The PDK used here is ASAP7 with modified .lib files: the timing, capacitance and power values were changed, while the .lef, .gds and wire RC files are unchanged. All results below are for the modified .lib, and differ from what the original PDK gives.

--- config.mk ---
export PLATFORM = asap7
export DESIGN_NAME = rf_wb_buffer
export DESIGN_NICKNAME = d
export VERILOG_FILES = /design/src/rtl/mips_pkg.sv /design/src/rtl/rf_wb_fifo.sv /design/src/rtl/rf_wb_buffer.sv
export SDC_FILE = /design/constraint.sdc
export NUM_CORES = 1
export LEC_CHECK = 0
export BC_NLDM_LIB_FILES = /design/modified/asap7sc7p5t_AO_RVT_FF_nldm_211120.lib /design/modified/asap7sc7p5t_INVBUF_RVT_FF_nldm_220122.lib /design/modified/asap7sc7p5t_OA_RVT_FF_nldm_211120.lib /design/modified/asap7sc7p5t_SIMPLE_RVT_FF_nldm_211120.lib /design/modified/asap7sc7p5t_SEQ_RVT_FF_nldm_220123.lib
export BUFFER_PORTS_ARGS = -buffer_cell BUFx2_ASAP7_75t_R
export CAP_MARGIN = 20
export CELL_PAD_IN_SITES_DETAIL_PLACEMENT = 1
export CELL_PAD_IN_SITES_GLOBAL_PLACEMENT = 1
export CORE_MARGIN = 1.5
export CORE_UTILIZATION = 47
export CORNER = BC
export DETAILED_ROUTE_END_ITERATION = 10
export GPL_TIMING_DRIVEN = 0
export MAX_ROUTING_LAYER = M5
export PLACE_DENSITY_LB_ADDON = 0.1
export SLEW_MARGIN = 20
export SYNTH_ARGS = -nofsm -noshare
export SYNTH_HDL_FRONTEND = slang
export SYNTH_HIERARCHICAL = 1
export SYNTH_MINIMUM_KEEP_SIZE = 0
export SYNTH_SLANG_ARGS = --single-unit
--- constraint.sdc ---
# times in ps, capacitances in fF
create_clock -name clk -period 400 [get_ports clk]
set_input_delay 0 -clock clk [delete_from_list [all_inputs] [get_ports clk]]
set_output_delay 0 -clock clk [all_outputs]
set_load 5 [all_outputs]
--- src/rtl/mips_pkg.sv ---
// Shared register-file widths and the pending-write entry layout used by the
// write-back buffer and its storage.
package mips_pkg;
    localparam int REG_ADDR_W = 5;
    localparam int DATA_W     = 32;

    typedef struct packed {
        logic                  live;
        logic [REG_ADDR_W-1:0] addr;
        logic [DATA_W-1:0]     data;
    } wb_entry_t;
endpackage

--- src/rtl/rf_wb_fifo.sv ---
// In-order storage for pending register writes: entries, wrapping pointers,
// occupancy count and the per-entry live-bit kill.
import mips_pkg::*;

module rf_wb_fifo #(
    parameter int DEPTH = 4,
    localparam int PW = (DEPTH > 1) ? $clog2(DEPTH) : 1,
    localparam int CW = $clog2(DEPTH) + 1
) (
    input  logic                    clk,
    input  logic                    rst_n,
    input  logic                    push_i,
    input  logic [REG_ADDR_W-1:0]   push_addr_i,
    input  logic [DATA_W-1:0]       push_data_i,
    input  logic                    pop_i,
    input  logic                    kill_i,
    input  logic [REG_ADDR_W-1:0]   kill_addr_i,
    output wb_entry_t [DEPTH-1:0]   entries_o,
    output logic [PW-1:0]           rd_ptr_o,
    output logic [CW-1:0]           count_o
);
    wb_entry_t [DEPTH-1:0] mem_q, mem_d;
    logic [PW-1:0]         rd_q, rd_d, wr_q, wr_d;
    logic [CW-1:0]         cnt_q, cnt_d;

    always_comb begin
        mem_d = mem_q;
        // Kill first so a same-cycle push to the killed address stays live.
        for (int i = 0; i < DEPTH; i++) begin
            if (kill_i && (mem_q[i].addr == kill_addr_i)) begin
                mem_d[i].live = 1'b0;
            end
        end
        if (push_i) begin
            mem_d[wr_q] = '{live: 1'b1, addr: push_addr_i, data: push_data_i};
        end
        wr_d = push_i ? wr_q + 1'b1 : wr_q;
        rd_d = pop_i  ? rd_q + 1'b1 : rd_q;
        case ({push_i, pop_i})
            2'b10:   cnt_d = cnt_q + 1'b1;
            2'b01:   cnt_d = cnt_q - 1'b1;
            default: cnt_d = cnt_q;
        endcase
    end

    always_ff @(posedge clk or negedge rst_n) begin
        if (!rst_n) begin
            mem_q <= '0;
            rd_q  <= '0;
            wr_q  <= '0;
            cnt_q <= '0;
        end else begin
            mem_q <= mem_d;
            rd_q  <= rd_d;
            wr_q  <= wr_d;
            cnt_q <= cnt_d;
        end
    end

    assign entries_o = mem_q;
    assign rd_ptr_o  = rd_q;
    assign count_o   = cnt_q;
endmodule

--- src/rtl/rf_wb_buffer.sv ---
// Write-back buffer: parks multicycle-unit register writes until the main
// datapath leaves the register-file write port idle, with read bypass.
import mips_pkg::*;

module rf_wb_buffer #(
    parameter int DEPTH = 4
) (
    input  logic                    clk,
    input  logic                    rst_n,
    input  logic                    req_valid,
    output logic                    req_ready,
    input  logic [REG_ADDR_W-1:0]   req_addr,
    input  logic [DATA_W-1:0]       req_data,
    input  logic                    cpu_we,
    input  logic [REG_ADDR_W-1:0]   cpu_wa,
    input  logic [DATA_W-1:0]       cpu_wd,
    output logic                    rf_we,
    output logic [REG_ADDR_W-1:0]   rf_wa,
    output logic [DATA_W-1:0]       rf_wd,
    input  logic [REG_ADDR_W-1:0]   ra1,
    input  logic [REG_ADDR_W-1:0]   ra2,
    output logic                    hit1,
    output logic                    hit2,
    output logic [DATA_W-1:0]       byp1,
    output logic [DATA_W-1:0]       byp2,
    output logic [$clog2(DEPTH):0]  count,
    output logic                    empty
);
    localparam int PW = (DEPTH > 1) ? $clog2(DEPTH) : 1;
    localparam int CW = $clog2(DEPTH) + 1;
    localparam logic [CW-1:0] DEPTH_C = CW'(DEPTH);

    wb_entry_t [DEPTH-1:0] entries;
    wb_entry_t [DEPTH-1:0] ordered;
    logic [DEPTH-1:0]      occupied;
    logic [PW-1:0]         rd_ptr;
    logic                  push, pop, kill;

    assign req_ready = (count < DEPTH_C);
    assign empty     = (count == '0);
    assign push      = req_valid && req_ready && (req_addr != '0);
    assign pop       = !cpu_we && !empty;
    assign kill      = cpu_we && (cpu_wa != '0);

    rf_wb_fifo #(.DEPTH(DEPTH)) u_fifo (
        .clk         (clk),
        .rst_n       (rst_n),
        .push_i      (push),
        .push_addr_i (req_addr),
        .push_data_i (req_data),
        .pop_i       (pop),
        .kill_i      (kill),
        .kill_addr_i (cpu_wa),
        .entries_o   (entries),
        .rd_ptr_o    (rd_ptr),
        .count_o     (count)
    );

    always_comb begin
        rf_we = 1'b0;
        rf_wa = '0;
        rf_wd = '0;
        if (cpu_we) begin
            rf_we = 1'b1;
            rf_wa = cpu_wa;
            rf_wd = cpu_wd;
        end else if (!empty) begin
            rf_we = entries[rd_ptr].live;
            rf_wa = entries[rd_ptr].addr;
            rf_wd = entries[rd_ptr].data;
        end
        rf_we = rf_we && rst_n;
    end

    // Oldest-first view of the ring so the last match found is the youngest.
    always_comb begin
        for (int k = 0; k < DEPTH; k++) begin
            ordered[k]  = entries[rd_ptr + PW'(k)];
            occupied[k] = (CW'(k) < count);
        end
    end

    always_comb begin
        hit1 = 1'b0;
        byp1 = '0;
        hit2 = 1'b0;
        byp2 = '0;
        for (int k = 0; k < DEPTH; k++) begin
            if (occupied[k] && ordered[k].live) begin
                if ((ra1 != '0) && (ordered[k].addr == ra1)) begin
                    hit1 = 1'b1;
                    byp1 = ordered[k].data;
                end
                if ((ra2 != '0) && (ordered[k].addr == ra2)) begin
                    hit2 = 1'b1;
                    byp2 = ordered[k].data;
                end
            end
        end
    end
endmodule
--- asap7_excerpts/config.mk ---
# From asap7/config.mk (excerpt)
# A value set with ?= is a default, which the design's own settings replace.
export DONT_USE_CELLS          = *x1p*_ASAP7* *xp*_ASAP7*
export DONT_USE_CELLS          += SDF* ICG*
export IO_PLACER_H             ?= M4
export IO_PLACER_V             ?= M5
export PLACE_DENSITY ?= 0.60
export MIN_ROUTING_LAYER       ?= M2
export MIN_CLK_ROUTING_LAYER   ?= M4
export MAX_ROUTING_LAYER       ?= M7
--- asap7_excerpts/tech.lef ---
# From asap7/lef/asap7_tech_1x_201209.lef (excerpt)
LAYER M2
  TYPE ROUTING ;
  DIRECTION HORIZONTAL ;
  WIDTH 0.018 ;
  PITCH 0.045 0.036 ;
END M2
LAYER M3
  TYPE ROUTING ;
  DIRECTION VERTICAL ;
  PITCH 0.036 ;
  WIDTH 0.018 ;
END M3
LAYER M4
  TYPE ROUTING ;
  DIRECTION HORIZONTAL ;
  PITCH 0.048 ;
  WIDTH 0.024 ;
END M4
LAYER M5
  TYPE ROUTING ;
  DIRECTION VERTICAL ;
  PITCH 0.048 ;
  WIDTH 0.024 ;
END M5
LAYER M6
  TYPE ROUTING ;
  DIRECTION HORIZONTAL ;
  PITCH 0.064 ;
  WIDTH 0.032 ;
END M6
LAYER M7
  TYPE ROUTING ;
  DIRECTION VERTICAL ;
  PITCH 0.064 ;
  WIDTH 0.032 ;
  TYPE ROUTING ;
  DIRECTION VERTICAL ;
END M7
# From asap7/lef/asap7sc7p5t_28_R_1x_220121a.lef (excerpt)
SITE asap7sc7p5t
  CLASS CORE ;
  SIZE 0.054 BY 0.270 ;
END asap7sc7p5t
--- asap7_excerpts/setRC.tcl ---
# From asap7/setRC.tcl (excerpt)
# Resistance in kohm and capacitance in fF, per um of wire. Final timing uses extracted values instead.
set_layer_rc -layer M2 -resistance 4.62311E-02 -capacitance 1.84542E-01
set_layer_rc -layer M3 -resistance 3.63251E-02 -capacitance 1.53955E-01
set_layer_rc -layer M4 -resistance 2.03083E-02 -capacitance 1.89434E-01
set_layer_rc -layer M5 -resistance 1.93005E-02 -capacitance 1.71593E-01
set_layer_rc -layer M6 -resistance 1.18619E-02 -capacitance 1.76146E-01
set_layer_rc -layer M7 -resistance 1.25311E-02 -capacitance 1.47030E-01
set_wire_rc -signal -resistance 3.23151E-02 -capacitance 1.73323E-01
set_wire_rc -clock -resistance 5.13971E-02 -capacitance 1.44549E-01
--- asap7_excerpts/modified/cells.lib ---
/* modified .lib: these are not the original PDK's values */
/* An excerpt, not the whole library; the values are the modified ones that the flow read. Cells:
   for some kinds of gate, the type with the most total area after synthesis of the first run. It
   also covers part of the worst setup path after layout of the first run. Some of that path's arcs
   have their delay table, with only the index points near the path's slews and loads. Of an arc's
   conditions, only those that set its delay on the path are kept. Further tables are examples, with
   their first few index points only. All files have the units and conditions of the first.
   Everything else is left out. */
/* /design/modified/asap7sc7p5t_AO_RVT_FF_nldm_211120.lib (modified) */
library (asap7sc7p5t_AO_RVT_FF_nldm_211120) {
  delay_model : table_lookup;
  capacitive_load_unit (1,ff);
  leakage_power_unit : "1pW";
  time_unit : "1ps";
  voltage_unit : "1V";
  input_threshold_pct_fall : 50;
  input_threshold_pct_rise : 50;
  nom_voltage : 0.77;
  output_threshold_pct_fall : 50;
  output_threshold_pct_rise : 50;
  slew_lower_threshold_pct_fall : 10;
  slew_lower_threshold_pct_rise : 10;
  slew_upper_threshold_pct_fall : 90;
  slew_upper_threshold_pct_rise : 90;
  lu_table_template (delay_template_7x7_x1) {
    variable_1 : input_net_transition;
    variable_2 : total_output_net_capacitance;
  }
  power_lut_template (power_template_7x7_x1) {
    variable_1 : input_transition_time;
    variable_2 : total_output_net_capacitance;
  }
  cell (AO21x1_ASAP7_75t_R) {
    area : 0.08748;
    leakage_power () {
      value : 51.6695;
    }
    pin (Y) {
      direction : output;
      function : "(A1 * A2) + (B)";
      internal_power () {
        related_pin : "B";
        when : "(!A1 * !A2)";
        rise_power (power_template_7x7_x1) {
          index_1 ("5, 10, 20");
          index_2 ("0.72, 1.44, 2.88");
          values ( \
            "0.142002, 0.148682, 0.154476", \
            "0.135183, 0.140681, 0.146677", \
            "0.131191, 0.136174, 0.142507" \
          );
        }
      }
    }
    pin (A1) {
      direction : input;
      capacitance : 0.601408;
    }
    pin (A2) {
      direction : input;
      capacitance : 0.615148;
    }
    pin (B) {
      direction : input;
      capacitance : 0.615429;
    }
  }
  cell (AO22x2_ASAP7_75t_R) {
    area : 0.1458;
    pin (Y) {
      direction : output;
      function : "(A1 * A2) + (B1 * B2)";
      timing () {
        related_pin : "A2";
        timing_sense : positive_unate;
        timing_type : combinational;
        when : "(A1 * !B1 * B2)";
        cell_fall (delay_template_7x7_x1) {
          index_1 ("5, 10");
          index_2 ("1.44, 2.88");
          values ( \
            "14.7253, 16.7122", \
            "15.6252, 17.6058" \
          );
        }
      }
    }
    pin (A1) {
      direction : input;
      capacitance : 0.555523;
    }
    pin (A2) {
      direction : input;
      capacitance : 0.60377;
    }
    pin (B1) {
      direction : input;
      capacitance : 0.5911;
    }
    pin (B2) {
      direction : input;
      capacitance : 0.629303;
    }
  }
}
/* /design/modified/asap7sc7p5t_INVBUF_RVT_FF_nldm_220122.lib (modified) */
library (asap7sc7p5t_INVBUF_RVT_FF_nldm_211120) {
  lu_table_template (delay_template_7x7_x1) {
    variable_1 : input_net_transition;
    variable_2 : total_output_net_capacitance;
  }
  cell (BUFx2_ASAP7_75t_R) {
    area : 0.0729;
    leakage_power () {
      value : 30.4425;
    }
    pin (Y) {
      direction : output;
      function : "A";
      timing () {
        related_pin : "A";
        timing_sense : positive_unate;
        timing_type : combinational;
        cell_rise (delay_template_7x7_x1) {
          index_1 ("20, 40");
          index_2 ("2.88, 5.76");
          values ( \
            "26.1903, 31.7161", \
            "31.2984, 36.8424" \
          );
        }
      }
    }
    pin (A) {
      direction : input;
      capacitance : 0.623205;
    }
  }
  cell (INVx1_ASAP7_75t_R) {
    area : 0.04374;
    leakage_power () {
      value : 17.2866;
    }
    pin (Y) {
      direction : output;
      function : "!A";
    }
    pin (A) {
      direction : input;
      capacitance : 0.663205;
    }
  }
  cell (INVx2_ASAP7_75t_R) {
    area : 0.05832;
    pin (Y) {
      direction : output;
      function : "!A";
      timing () {
        related_pin : "A";
        timing_sense : negative_unate;
        timing_type : combinational;
        cell_rise (delay_template_7x7_x1) {
          index_1 ("20, 40");
          index_2 ("1.44, 2.88, 5.76");
          values ( \
            "12.6362, 17.2322, 24.2335", \
            "16.7963, 22.8752, 32.375" \
          );
        }
      }
    }
    pin (A) {
      direction : input;
      capacitance : 1.28084;
    }
  }
}
/* /design/modified/asap7sc7p5t_OA_RVT_FF_nldm_211120.lib (modified) */
library (asap7sc7p5t_OA_RVT_FF_nldm_211120) {
  lu_table_template (delay_template_7x7_x1) {
    variable_1 : input_net_transition;
    variable_2 : total_output_net_capacitance;
  }
  power_lut_template (power_template_7x7_x1) {
    variable_1 : input_transition_time;
    variable_2 : total_output_net_capacitance;
  }
  cell (OA21x2_ASAP7_75t_R) {
    area : 0.10206;
    leakage_power () {
      value : 56.8286;
    }
    pin (Y) {
      direction : output;
      function : "(A1 * B) + (A2 * B)";
      timing () {
        related_pin : "B";
        timing_sense : positive_unate;
        timing_type : combinational;
        when : "(A1 * A2)";
        cell_fall (delay_template_7x7_x1) {
          index_1 ("10, 20");
          index_2 ("1.44, 2.88");
          values ( \
            "13.5698, 15.5456", \
            "16.505, 18.5166" \
          );
        }
      }
      internal_power () {
        related_pin : "B";
        when : "(!A1 * A2)";
        rise_power (power_template_7x7_x1) {
          index_1 ("5, 10, 20");
          index_2 ("1.44, 2.88, 5.76");
          values ( \
            "0.234366, 0.245212, 0.257298", \
            "0.227998, 0.238124, 0.250852", \
            "0.222864, 0.23011, 0.234574" \
          );
        }
      }
    }
    pin (A1) {
      direction : input;
      capacitance : 0.624541;
    }
    pin (A2) {
      direction : input;
      capacitance : 0.654975;
    }
    pin (B) {
      direction : input;
      capacitance : 0.642684;
    }
  }
}
/* /design/modified/asap7sc7p5t_SIMPLE_RVT_FF_nldm_211120.lib (modified) */
library (asap7sc7p5t_SIMPLE_RVT_FF_nldm_250407) {
  lu_table_template (delay_template_7x7) {
    variable_1 : input_net_transition;
    variable_2 : total_output_net_capacitance;
  }
  cell (AND2x2_ASAP7_75t_R) {
    area : 0.08748;
    cell_leakage_power : 57.5754;
    leakage_power () {
      value : 57.5754;
    }
    pin (Y) {
      direction : output;
      function : "(A * B)";
      timing () {
        related_pin : "A";
        timing_sense : positive_unate;
        timing_type : combinational;
        cell_rise (delay_template_7x7) {
          index_1 ("5, 10");
          index_2 ("1.44, 2.88, 5.76");
          values ( \
            "16.7122, 19.5738, 24.5101", \
            "17.8277, 20.6866, 25.6164" \
          );
        }
      }
    }
    pin (A) {
      direction : input;
      capacitance : 0.480698;
    }
    pin (B) {
      direction : input;
      capacitance : 0.490459;
    }
  }
  cell (NAND2x1_ASAP7_75t_R) {
    area : 0.08748;
    cell_leakage_power : 28.4789;
    leakage_power () {
      value : 28.4789;
    }
    pin (Y) {
      direction : output;
      function : "(!A) + (!B)";
      timing () {
        related_pin : "A";
        timing_sense : negative_unate;
        timing_type : combinational;
        cell_fall (delay_template_7x7) {
          index_1 ("20, 40");
          index_2 ("1.44, 2.88, 5.76");
          values ( \
            "14.1373, 19.1613, 28.1398", \
            "16.8591, 22.9138, 33.1631" \
          );
        }
      }
    }
    pin (A) {
      direction : input;
      capacitance : 0.917133;
    }
    pin (B) {
      direction : input;
      capacitance : 0.918467;
    }
  }
  cell (NOR2x1_ASAP7_75t_R) {
    area : 0.08748;
    cell_leakage_power : 16.5142;
    leakage_power () {
      value : 16.5142;
    }
    pin (Y) {
      direction : output;
      function : "(!A * !B)";
      timing () {
        related_pin : "B";
        timing_sense : negative_unate;
        timing_type : combinational;
        cell_rise (delay_template_7x7) {
          index_1 ("5, 10");
          index_2 ("1.44, 2.88");
          values ( \
            "7.3799, 10.8997", \
            "8.76999, 12.3185" \
          );
        }
      }
    }
    pin (A) {
      direction : input;
      capacitance : 1.06765;
    }
    pin (B) {
      direction : input;
      capacitance : 1.08211;
    }
  }
  cell (OR2x2_ASAP7_75t_R) {
    area : 0.08748;
    cell_leakage_power : 56.6035;
    leakage_power () {
      value : 56.6035;
    }
    pin (Y) {
      direction : output;
      function : "(A) + (B)";
    }
    pin (A) {
      direction : input;
      capacitance : 0.499484;
    }
    pin (B) {
      direction : input;
      capacitance : 0.497677;
    }
  }
  cell (OR3x1_ASAP7_75t_R) {
    area : 0.08748;
    pin (Y) {
      direction : output;
      function : "(A) + (B) + (C)";
      timing () {
        related_pin : "B";
        timing_sense : positive_unate;
        timing_type : combinational;
        cell_fall (delay_template_7x7) {
          index_1 ("10, 20");
          index_2 ("1.44, 2.88");
          values ( \
            "29.2257, 34.6697", \
            "32.039, 37.4947" \
          );
        }
      }
    }
    pin (A) {
      direction : input;
      capacitance : 0.568715;
    }
    pin (B) {
      direction : input;
      capacitance : 0.533473;
    }
    pin (C) {
      direction : input;
      capacitance : 0.562253;
    }
  }
  cell (TIEHIx1_ASAP7_75t_R) {
    area : 0.04374;
    cell_leakage_power : 0.311345;
    leakage_power () {
      value : 0.311345;
    }
    pin (H) {
      direction : output;
      function : "1";
    }
  }
  cell (XNOR2x2_ASAP7_75t_R) {
    area : 0.16038;
    cell_leakage_power : 115.774;
    leakage_power () {
      value : 115.774;
    }
    pin (Y) {
      direction : output;
      function : "(A * B) + (!A * !B)";
    }
    pin (A) {
      direction : input;
      capacitance : 0.876614;
    }
    pin (B) {
      direction : input;
      capacitance : 0.821615;
    }
  }
  cell (XOR2x2_ASAP7_75t_R) {
    area : 0.16038;
    pin (Y) {
      direction : output;
      function : "(A * !B) + (!A * B)";
      timing () {
        related_pin : "B";
        timing_sense : non_unate;
        timing_type : combinational;
        cell_fall (delay_template_7x7) {
          index_1 ("10, 20, 40");
          index_2 ("1.44, 2.88");
          values ( \
            "30.345, 34.2599", \
            "33.8854, 37.7971", \
            "39.8468, 43.847" \
          );
        }
      }
    }
    pin (A) {
      direction : input;
      capacitance : 0.806619;
    }
    pin (B) {
      direction : input;
      capacitance : 0.876209;
    }
  }
}
/* /design/modified/asap7sc7p5t_SEQ_RVT_FF_nldm_220123.lib (modified) */
library (asap7sc7p5t_SEQ_RVT_FF_nldm_220123) {
  lu_table_template (delay_template_7x7) {
    variable_1 : input_net_transition;
    variable_2 : total_output_net_capacitance;
  }
  power_lut_template (passive_power_template_7x1) {
    variable_1 : input_transition_time;
  }
  cell (DFFASRHQNx1_ASAP7_75t_R) {
    area : 0.37908;
    leakage_power () {
      value : 122.029;
    }
    pin (QN) {
      direction : output;
      function : "IQN";
      timing () {
        related_pin : "CLK";
        timing_sense : non_unate;
        timing_type : rising_edge;
        cell_fall (delay_template_7x7) {
          index_1 ("10, 20, 40");
          index_2 ("0.72, 1.44, 2.88");
          values ( \
            "46.8072, 51.6328, 59.4022", \
            "50.2539, 55.0719, 62.8519", \
            "55.3585, 60.1725, 67.9411" \
          );
        }
      }
    }
    pin (CLK) {
      direction : input;
      capacitance : 0.493089;
      internal_power () {
        when : "(!D * !RESETN * !SETN * !QN)";
        rise_power (passive_power_template_7x1) {
          index_1 ("5, 10, 20");
          values ( \
            "0.31443, 0.30988, 0.305474" \
          );
        }
      }
    }
    pin (D) {
      direction : input;
      capacitance : 0.61096;
    }
    pin (RESETN) {
      direction : input;
      capacitance : 0.786851;
    }
    pin (SETN) {
      direction : input;
      capacitance : 1.14117;
    }
    ff (IQN,IQNN) {
      clear : "!SETN";
      clocked_on : "CLK";
      next_state : "!D";
      preset : "!RESETN";
    }
  }
}
# results with the modified .lib
==> Cells and area after synthesis of the first run, for the excerpt's cell types <==
{ "synth_cell_usage": {"columns": ["cell", "count", "total_area_um2"], "rows": [
  ["DFFASRHQNx1", 159, 60.274],
  ["OA21x2", 188, 19.187],
  ["AO21x1", 178, 15.571],
  ["NAND2x1", 146, 12.772],
  ["INVx1", 267, 11.679],
  ["AND2x2", 119, 10.410],
  ["AO22x2", 60, 8.748],
  ["BUFx2", 106, 7.727],
  ["NOR2x1", 83, 7.261],
  ["XNOR2x2", 37, 5.934],
  ["XOR2x2", 20, 3.208],
  ["OR2x2", 10, 0.875],
  ["OR3x1", 3, 0.262],
  ["INVx2", 3, 0.175],
  ["TIEHIx1", 1, 0.044],
  ["other types (30)", 444, 55.725],
  ["all cells", 1824, 219.852]
]} }

==> Worst setup path after layout of the first run, arc by arc <==
Extracted parasitics: loads include the wires, and delays are computed at the effective capacitance, not at the whole load.
{ "layout_path_start": {"kind": "register to output", "launch_clock_arrival_ps": 90.7} }
{ "layout_arcs": {"columns": ["cell", "arc", "edge_in_out", "wire_delay_in_ps", "in_slew_ps", "fanout", "load_cap_fF", "arc_delay_ps", "out_arrival_ps"], "rows": [
  ["DFFASRHQNx1", "CLK -> QN", "rise -> fall", 0.0, 14.4, 2, 2.34, 57.9, 148.5],
  ["INVx2", "A -> Y", "fall -> rise", 0.3, 30.2, 3, 3.35, 21.4, 170.2],
  ["BUFx2", "A -> Y", "rise -> rise", 0.2, 26.5, 5, 5.35, 32.4, 202.8],
  ["NAND2x1", "A -> Y", "rise -> fall", 0.7, 26.6, 2, 1.52, 15.3, 218.8],
  ["OA211x2", "B -> Y", "fall -> fall", 0.2, 25.8, 1, 1.14, 30.4, 249.4],
  ["NOR2x1", "B -> Y", "fall -> rise", 0.0, 9.9, 2, 2.19, 10.4, 259.9],
  ["XOR2x2", "B -> Y", "rise -> fall", 0.3, 15.7, 1, 1.37, 32.1, 292.2],
  ["OR3x1", "B -> Y", "fall -> fall", 0.2, 12.8, 2, 1.97, 32.0, 324.5],
  ["OR3x2", "C -> Y", "fall -> fall", 0.1, 19.2, 7, 12.27, 53.7, 378.2],
  ["BUFx4f", "A -> Y", "fall -> fall", 4.3, 52.1, 5, 6.49, 36.0, 418.5],
  ["OA21x2", "B -> Y", "fall -> fall", 0.5, 18.1, 1, 0.84, 15.1, 434.1],
  ["AO22x2", "A2 -> Y", "fall -> fall", 0.1, 6.4, 1, 2.19, 15.8, 450.0],
  ["BUFx6f", "A -> Y", "fall -> fall", 0.5, 9.1, 1, 5.70, 19.3, 469.8]
]} }
{ "layout_capture": {"arrival_time_ps": 470.9, "t_required_ps": 400.0, "slack_ps": -70.9} }

# results with the modified .lib
==> flow_summary_export.csv, run 1 <==
group,metric,value,unit
power_and_ir_drop,p_sw_frac,0.432,
clock_tree,tritoncts,"done",
yosys,postSynthAreaPerCell,0.121,um^2
sta,hold_ws,6.74,ps
sta,timing.final.crit_share,1.18,
critical_path,rr_startpoint,"u_fifo/count_o[2]",
sta,fin_setup_tns,-4368,ps
placed_design,hpwlAfterDp,5770,um
yosys,syn_area,220,um^2
yosys,synth-seq-cells,159,
yosys,synth_most_common_cell,"INVx1",
critical_path,rrSetupSlack,34,ps
sta,clock_skew,9.67,ps
cells_and_area,num-fill-cells,3654,
critical_path,max_stage_delay,58,ps
placed_design,place_inst,2338,
sta,report.final.hold_viol_count,0,
yosys,yosysSeqAreaShare,0.274,
drt,drcViolationCount,0,
floorplan,die_h,24.6,um
floorplan,start_util,0.477,
sta,fin_ws,-70.9,ps
drt,avgViaCountPerCell,8.12,
cells_and_area,area_growth,30.0,%
job,maxCapViolCount,0,
clock_tree,clock_sinks,159,
critical_path,cp_max_fo,7,
yosys,synth_flop_cell,"DFFASRHQNx1",
drt,drtIter0Drc,498,
critical_path,cp-end-kind,"output port",
clock_tree,clockRootBuffer,"BUFx8",
global_route,grt_overflow,0,
yosys,synth_top_area_cell,"DFFASRHQNx1",
power_and_ir_drop,p_switching,3.48,mW
hold_path,hold_class,"primary input to async pin",
drt,num_vias,21552,
clock_tree,cts_max_path_buffers,2,
placed_design,dp_slack,-10.5,ps
floorplan,die_x,24.6,um
yosys,synth_top_area_share,0.274,
clock_tree,htree_levels,4,
critical_path,cp_slowest_cell,"DFFASRHQNx1",
power_and_ir_drop,ir_drop,10300,uV
sta,drv_slew,0,
clock_tree,clk_pin_slew,15,ps
power_and_ir_drop,leakagePower,88.9,nW
sta,tightest_slew,149,ps
placed_design,dpl_cell_area,246,um^2
sta,rsz0062_at_grt,"true",
global_route,groute.usage.overall,0.207,
yosys,yosysWarningCount,33,
global_route,grt_pass1_wl,11800,um
floorplan,die_area,606,um^2
critical_path,crit_path_start_kind,"flop",
clock_tree,insertion_delay,91,ps
critical_path,crit_chain,"INVx2 > BUFx2 > NAND2x1 > OA211x2 > NOR2x1 > XOR2x2 > OR3x1 > OR3x2 > BUFx4f > OA21x2 > AO22x2 > BUFx6f",
yosys,yosysUniqueCellTypes,45,
sta,fin_crit,471,ps
global_route,grt_pass1_vias,19492,
cells_and_area,final_nets,2570,
drt,wl_per_cell,3.20,um
cells_and_area,fin_cells,2653,
floorplan,io_pins,197,
power_and_ir_drop,p_int,4.58,mW
floorplan,rows,79,
outcome,outcome,"complete, but fails checks",
yosys,synth_area_leaders,"DFFASRHQNx1 27%, OA21x2 8.7%, AO21x1 7.1%, NAND2x1 5.8%, INVx1 5.3%",
yosys,postSynth.asyncResetShare,1.00,
drt,routed_wl,8490,um
floorplan,core-area,461,um^2
drt,drtAntennaViolNets,0,
cells_and_area,final_util,0.620,
critical_path,worstPathArrival,471,ps
drt,dr.pass1.iters,4,
critical_path,reg2reg_depth,10,
power_and_ir_drop,combPwrFrac,0.752,
clock_tree,cts_made_buffers,17,
power_and_ir_drop,clkPwrFrac,0.107,
critical_path,crit_type,"flop to output port",
cells_and_area,drive_above_1_share,0.502,
sta,setup_violations,72,
cells_and_area,diodes,0,
sta,max_slew_margin,0.533,
power_and_ir_drop,power.density,28200,nW/um^2
yosys,yosys-top-cells-count,"267 x INVx1, 188 x OA21x2, 178 x AO21x1",
sta,fmax,2.12,GHz
placed_design,gp_congestion,0.688,
global_route,grt_max_degree,57,
power_and_ir_drop,p_seq_frac,0.141,
yosys,synthCells,1824,
critical_path,required,400,ps
cells_and_area,final_area,286,um^2
placed_design,portBuffers,196,
critical_path,r2r-end,"u_fifo/entries_o[151]",
power_and_ir_drop,totalPowerFinal,8.07,mW
outcome,failed_checks,"setup timing",
==> kinds of logic (layout without fill, tap and decap cells) <==
| family | Yosys count | in the layout | share of synthesized area |
|---|---|---|---|
| AOI/OAI and AO/OA | 741 | 741 | 0.383 |
| DFF | 159 | 159 | 0.274 |
| buffers and inverters | 429 | 942 | 0.118 |
| other | 1 | 159 | 0.000199 |
| and+or+nand+nor | 430 | 430 | 0.177 |
| xor gates and xnor gates | 64 | 64 | 0.0472 |
==> cells in the final DEF, fill, tap and decap left out, drive strengths merged, types with 65 or more instances in the layout <==
| master | count |
|---|---|
| NAND2 | 146 |
| DFFASRHQN | 159 |
| AND2 | 119 |
| AO22 | 101 |
| OA211 | 98 |
| AO21 | 199 |
| INV | 278 |
| OA21 | 188 |
| BUF | 664 |
| AO221 | 65 |
| NOR2 | 83 |
| TIEHI | 159 |
==> worst max-delay path: cells and delay by family (launching register included) <==
| kind | cells | cell delay [ps] |
|---|---|---|
| AND/OR/NAND/NOR | 4 | 111 |
| buffers and inverters | 4 | 109 |
| AO/OA/AOI/OAI | 3 | 61 |
| XOR/XNOR | 1 | 32 |
| flip-flops | 1 | 58 |
==> layout make-up <==
class / count / area, um^2 / area share
Timing Repair Buffer: 481 / 42.7 / 0.149
Sequential cell: 159 / 60.3 / 0.211
Clock buffer: 27 / 7.32 / 0.0256
Buffer: 156 / 17.1 / 0.0598
Tap cell: 158 / 4.61 / 0.0161
Tie cell: 159 / 6.95 / 0.0243
Inverter: 273 / 12.2 / 0.0429
Multi-Input combinational cell: 1235 / 134 / 0.470
Clock inverter: 5 / 0.408 / 0.00143
==> power by group through the flow <==
stage                     Sequential (mW)  Clock [mW]  Combinational, mW
final                                1.14       0.859               6.07
after CTS                            1.13       0.860               5.69
after global routing                 1.16       0.882               6.22
after detailed placement             1.14           0               5.29
after floorplan                      1.12           0               4.42
after global placement               1.15           0               5.23
==> how the worst max path moves through the flow <==
| stage | from | slack, ps | end | depth (start not counted) |
|---|---|---|---|---|
| detailed placement | u_fifo/rd_ptr_o[0] | -10 | byp1[19] | 12 |
| finish | u_fifo/rd_ptr_o[1] | -71 | byp1[18] | 12 |
| global route | u_fifo/rd_ptr_o[1] | -80 | hit1 | 12 |
| global placement | u_fifo/rd_ptr_o[0] | -11 | byp1[14] | 12 |
| CTS | u_fifo/rd_ptr_o[1] | -75 | byp2[18] | 13 |
| floorplan | u_fifo/rd_ptr_o[0] | 57 | byp1[23] | 11 |
==> timing repair <==
item | CTS | global route
gates cloned | 9 | 5
endpoints found under the setup margin | 98 | 98
hold endpoints to repair | 263 | 3
hold buffers | 237 | 2
setup buffers | 11 | 18
gates resized for setup | 191 | 162
pin swaps | 2 | 8
==> routing by layer <==
layer,wire [um],GRT usage,vias up
M7,0,-,-
M6,0,-,0
M5,259,0.0391,0
M4,1040,0.0431,222
M3,4330,0.339,1774
M2,2860,0.350,12122
M1,-,-,7434
==> state kept, by name, summed over array words and instances (netlist names) <==
signal / flops
u_fifo/entries_o: 152
u_fifo/count_o: 3
u_fifo/rd_ptr_o: 2
u_fifo/wr_q: 2
Note: power is estimated with default switching activity, not from simulation.
==> inputs of run 2 (changes only) <==
GPL_TIMING_DRIVEN = default   (was 0)
# results with the modified .lib
==> run 2 against run 1 <==
Compared with the run above: the run still ends with setup timing unresolved; clock-buffer cell count is 4 lower; register-to-register slack got worse by 7 ps; die area unchanged; first-iteration DRC count is 0.40% lower; sequential power barely moved; setup slack improved by 10 ps; combinational power fell by 6.6%; sequential share of layout area increased by 0.86 points; cell count decreased by 4.8%; hold slack gained 4.9 ps; utilization fell by 2.4 points; clock power rose by 3.1%; critical endpoint is now byp1[5].
==> flow_summary_export.csv, run 2 (synthesis gave the netlist of run 1 again) <==
group,metric,value,unit
drt,avgViaCountPerCell,7.88,
clock_tree,htree_levels,4,
cells_and_area,fin_cells,2525,
drt,dr.pass1.iters,4,
floorplan,io_pins,197,
floorplan,start_util,0.477,
floorplan,die_area,606,um^2
critical_path,crit_path_start_kind,"flop",
sta,fin_ws,-60.9,ps
critical_path,cp-end-kind,"output port",
drt,wl_per_cell,2.87,um
sta,hold_ws,11.7,ps
job,maxCapViolCount,0,
sta,rsz0062_at_grt,"true",
cells_and_area,final_util,0.596,
global_route,grt_max_degree,65,
clock_tree,clock_sinks,159,
cells_and_area,drive_above_1_share,0.488,
hold_path,hold_class,"primary input to async pin",
outcome,failed_checks,"setup timing",
sta,fin_setup_tns,-3575,ps
power_and_ir_drop,power.density,28000,nW/um^2
clock_tree,clk_pin_slew,16,ps
critical_path,max_stage_delay,61,ps
drt,wl_m3,3760,um
power_and_ir_drop,ir_drop,11100,uV
drt,drtIter0Drc,496,
placed_design,gp_congestion,0.633,
drt,num_vias,19896,
outcome,outcome,"complete, but fails checks",
clock_tree,cts_max_path_buffers,2,
critical_path,cp_slowest_cell,"DFFASRHQNx1",
clock_tree,tritoncts,"done",
critical_path,path_buf_inv,4,
floorplan,die_x,24.6,um
sta,clock_skew,6.14,ps
floorplan,core-area,461,um^2
sta,timing.final.crit_share,1.15,
placed_design,place_inst,2227,
sta,drv_slew,0,
power_and_ir_drop,leakagePower,85.5,nW
sta,max_slew_margin,0.365,
cells_and_area,final_area,275,um^2
drt,routed_wl,7260,um
floorplan,rows,79,
placed_design,hpwlAfterDp,4450,um
placed_design,dpl_cell_area,237,um^2
sta,fin_crit,461,ps
drt,drtAntennaViolNets,0,
cells_and_area,area_growth,24.9,%
drt,m2Wirelength,2520,um
placed_design,portBuffers,196,
sta,setup_violations,71,
cells_and_area,final_nets,2442,
critical_path,required,400,ps
floorplan,die_h,24.6,um
cells_and_area,final_cell_mix,"372 x BUFx2, 265 x INVx1, 188 x OA21x2, 177 x AO21x1",
cells_and_area,largest_reg_flops,152,
global_route,grt_overflow,0,
critical_path,crit_type,"flop to output port",
critical_path,worstPathArrival,461,ps
cells_and_area,diodes,0,
clock_tree,cts_made_buffers,17,
power_and_ir_drop,totalPowerFinal,7.70,mW
placed_design,dp_slack,8.32,ps
sta,report.final.hold_viol_count,0,
cells_and_area,layout_commonest_cell,"BUFx2",
clock_tree,clockRootBuffer,"BUFx8",
critical_path,cp_common_cell,"BUFx6f",
critical_path,cp_max_fo,17,
global_route,grt_pass1_vias,18565,
sta,tightest_slew,203,ps
global_route,groute.usage.overall,0.181,
global_route,grt_pass1_wl,10600,um
sta,fmax,2.17,GHz
drt,m4WireLength,771,um
drt,drcViolationCount,0,
clock_tree,insertion_delay,87,ps
critical_path,cp_top_family,"buffers and inverters",
critical_path,crit_chain,"INVx3 > BUFx6f > NAND2x1 > OA211x2 > AO21x2 > XNOR2x1 > OR4x2 > NOR3x1 > BUFx6f > AO221x1 > AO22x2 > BUFx6f",
run 2: changes by cell type in the layout (fill, tap and decap cells not counted), moves of 6 or more:
cell,previous run,this run
NAND2x1,140,120
BUFx12,8,2
BUFx4f,15,4
BUFx6f,112,90
BUFx3,73,24
NAND2x2,6,26
BUFx2,422,372
BUFx12f,13,3
run 2: layout make-up:
cell class,count,area [um^2]
multi-input cells,1240,136
well taps,158,4.61
clock inverters,9,1.31
fillers,3566,186
flip-flops and latches,159,60.3
tie cells,159,6.95
inverters,273,12.3
repair inverters,2,0.146
clock buffers,23,7.26
repair buffers,502,45.4
run 2: repair_timing:
item	4_1_cts	5_1_grt
hold endpoints to repair	247	0
cloned	17	4
resized for setup	234	71
hold buffers	238	0
pin swaps	8	15
setup buffers	7	0
endpoints found under the setup margin	97	94
run 2: final timing paths:
path,start,slack [ps],endpoint,cells past startpoint
worst max-delay path,u_fifo/rd_ptr_o[1],-61,byp1[5],12
worst max register to register,u_fifo/count_o[2],27,u_fifo/entries_o[151],9
max in group asynchronous,rst_n,251,u_fifo/entries_o[137],6
worst min-delay path,rst_n,12,u_fifo/entries_o[80],5
min in group clk,cpu_wa[2],12,u_fifo/entries_o[113],5
worst min register to register,u_fifo/entries_o[57],57,u_fifo/entries_o[57],2
run 2: power breakdown:
group / internal [mW] / switching, mW
logic: 2.82 / 2.85
clock network: 0.582 / 0.305
registers: 0.956 / 0.180
total: 4.36 / 3.34
run 2: worst min-delay path, stage by stage:
cell and delay (ps):
BUFx2 13, BUFx2 16, BUFx2 16, BUFx4 30
BUFx3 55
run 2: metal layers:
metal  up-vias  GRT usage  share of wire
M7           -          -              0
M5           0     0.0292          0.029
M3        1380      0.306           0.52
M1        7194          -              -
M4         177     0.0409           0.11
M2       11145      0.295           0.35
M6           0          -              0
==> inputs of run 3 (changes only) <==
--- a/constraint.sdc
+++ b/constraint.sdc
@@ -4,2 +4,2 @@
 set_output_delay 0 -clock clk [all_outputs]
-set_load 5 [all_outputs]
+set_load 1 [all_outputs]
# results with the modified .lib
==> run 3 against run 2 <==
Compared with the run above: the flow still finishes with violations (setup timing); largest power group unchanged; non-clock buffer count shrank 12; die area stayed put; largest cell class unchanged; utilization is 2.1 points lower.
==> flow_summary_export.csv, run 3 (synthesis gave the netlist of run 1 again) <==
group,metric,value,unit
critical_path,cp_max_fo,16,
floorplan,rows,79,
global_route,grt_max_degree,111,
cells_and_area,num-fill-cells,3615,
cells_and_area,final_nets,2429,
placed_design,hpwlAfterDp,4440,um
clock_tree,clock_sinks,159,
sta,setup_violations,91,
cells_and_area,area_growth,20.5,%
power_and_ir_drop,ir_drop,11600,uV
power_and_ir_drop,p_sw_frac,0.422,
critical_path,reg2reg_depth,9,
power_and_ir_drop,p_int,4.06,mW
outcome,outcome,"complete, but fails checks",
power_and_ir_drop,leakagePower,80.4,nW
drt,drcViolationCount,0,
cells_and_area,fin_cells,2509,
critical_path,required,400,ps
cells_and_area,final_cell_mix,"433 x BUFx2, 265 x INVx1, 188 x OA21x2, 178 x AO21x1",
placed_design,portBuffers,196,
power_and_ir_drop,p_switching,2.96,mW
cells_and_area,layout_commonest_cell,"BUFx2",
power_and_ir_drop,totalPowerFinal,7.02,mW
floorplan,die_area,606,um^2
critical_path,worstPathArrival,461,ps
critical_path,crit_path_start_kind,"flop",
power_and_ir_drop,p_seq_frac,0.162,
placed_design,gp_congestion,0.625,
power_and_ir_drop,clkPwrFrac,0.108,
critical_path,cp-end-kind,"output port",
drt,routed_wl,7040,um
drt,drtIter0Drc,538,
critical_path,rrSetupSlack,24,ps
global_route,grt_overflow,0,
floorplan,die_x,24.6,um
placed_design,place_inst,2225,
drt,avgViaCountPerCell,7.81,
cells_and_area,drive_above_1_share,0.471,
drt,num_vias,19590,
critical_path,rr_startpoint,"u_fifo/count_o[2]",
sta,fmax,2.17,GHz
clock_tree,cts_max_path_buffers,2,
sta,rsz0062_at_grt,"true",
sta,hold_ws,3.70,ps
hold_path,hold_class,"primary input to async pin",
clock_tree,clockRootBuffer,"BUFx8",
global_route,grt_pass1_wl,10400,um
outcome,failed_checks,"setup timing",
clock_tree,insertion_delay,86,ps
cells_and_area,final_util,0.575,
sta,tightest_slew,191,ps
floorplan,die_h,24.6,um
global_route,grt_pass1_vias,18371,
sta,timing.final.crit_share,1.15,
sta,drv_slew,0,
sta,fin_ws,-60.6,ps
floorplan,start_util,0.477,
floorplan,core-area,461,um^2
job,maxCapViolCount,0,
critical_path,crit_type,"flop to output port",
drt,drtAntennaViolNets,0,
floorplan,io_pins,197,
sta,report.final.hold_viol_count,0,
power_and_ir_drop,combPwrFrac,0.730,
clock_tree,htree_levels,4,
sta,fin_crit,461,ps
cells_and_area,diodes,0,
global_route,groute.usage.overall,0.176,
sta,fin_setup_tns,-3680,ps
cells_and_area,largest_reg_flops,152,
drt,dr.pass1.iters,5,
clock_tree,tritoncts,"done",
drt,wl_per_cell,2.81,um
clock_tree,cts_made_buffers,17,
power_and_ir_drop,power.density,26500,nW/um^2
critical_path,r2r-end,"u_fifo/entries_o[151]",
sta,max_slew_margin,0.403,
sta,clock_skew,6.56,ps
clock_tree,clk_pin_slew,14,ps
[run 3: changes by cell type in the layout (fill, tap and decap cells not counted), moves of 4 or more]
cell     delta
BUFx6f     -70
BUFx2      +61
NAND2x1    +22
NAND2x2    -22
AO22x1      +4
AO22x2      -4
[run 3: repair_timing]
action / 4_1_cts / 5_1_grt
endpoints found under the setup margin: 89 / 96
hold buffers: 238 / 0
cloned: 9 / 3
setup buffers: 5 / 0
pin swaps: 4 / 6
hold endpoints to repair: 217 / 0
[run 3: worst max path at each step]
| stage | end | depth (start not counted) | from | slack (ps) |
|---|---|---|---|---|
| floorplan | byp1[23] | 11 | u_fifo/rd_ptr_o[0] | 62 |
| global placement | byp1[0] | 11 | u_fifo/rd_ptr_o[1] | 19 |
| detailed placement | byp1[0] | 11 | u_fifo/rd_ptr_o[1] | 12 |
| finish | byp1[0] | 12 | u_fifo/rd_ptr_o[1] | -61 |
| CTS | byp1[30] | 11 | u_fifo/rd_ptr_o[1] | -56 |
| global route | byp1[0] | 12 | u_fifo/rd_ptr_o[1] | -69 |
[run 3: cell type report]
| type | instances | area [um^2] | area share |
|---|---|---|---|
| Multi-Input combinational cell | 1240 | 135 | 0.509 |
| Sequential cell | 159 | 60.3 | 0.227 |
| Timing Repair Buffer | 490 | 39.0 | 0.147 |
| Inverter | 273 | 12.3 | 0.0464 |
| Tie cell | 159 | 6.95 | 0.0262 |
| Clock buffer | 22 | 6.14 | 0.0232 |
| Tap cell | 158 | 4.61 | 0.0174 |
| Clock inverter | 7 | 0.671 | 0.00253 |
| Timing Repair inverter | 1 | 0.0875 | 0.000330 |
[run 3: power groups by stage]
stage                     clock (mW)  combinational, mW  sequential [mW]
final                          0.761               5.12             1.14
after global routing           0.783               5.32             1.15
after CTS                      0.764               5.06             1.13
after detailed placement           0               4.78             1.15
after global placement             0               4.72             1.14
after floorplan                    0               4.16             1.12
[run 3: routing by layer]
metal | up-vias | wire length (um) | track usage | share of wire
M1 | 7162 | - | - | -
M2 | 10972 | 2440 | 0.295 | 0.35
M3 | 1295 | 3640 | 0.294 | 0.52
M4 | 161 | 753 | 0.0334 | 0.11
M5 | 0 | 202 | 0.0301 | 0.029
M6 | 0 | 0 | - | 0
M7 | - | 0 | - | 0
[run 3: metrics by stage]
| stage | area [um^2] | worst slack, ps |
|---|---|---|
| after floorplan | 227 | 62.0 |
| after global placement | 237 | 19.2 |
| after detailed placement | 237 | 12.2 |
| after CTS | 264 | -55.5 |
| after global routing | 265 | -68.6 |
| final | 265 | -60.6 |
[run 3: critical path, cell delays in order, from the launching register on]
cell and delay (ps):
DFFASRHQNx1 61, INVx3 25, BUFx4 45, AND2x2 24, AOI21x1 10, AOI21x1 9
XOR2x2 31, OR4x2 56, NOR3x2 19, BUFx6f 26, AO221x1 24, AO22x2 13
BUFx2 18
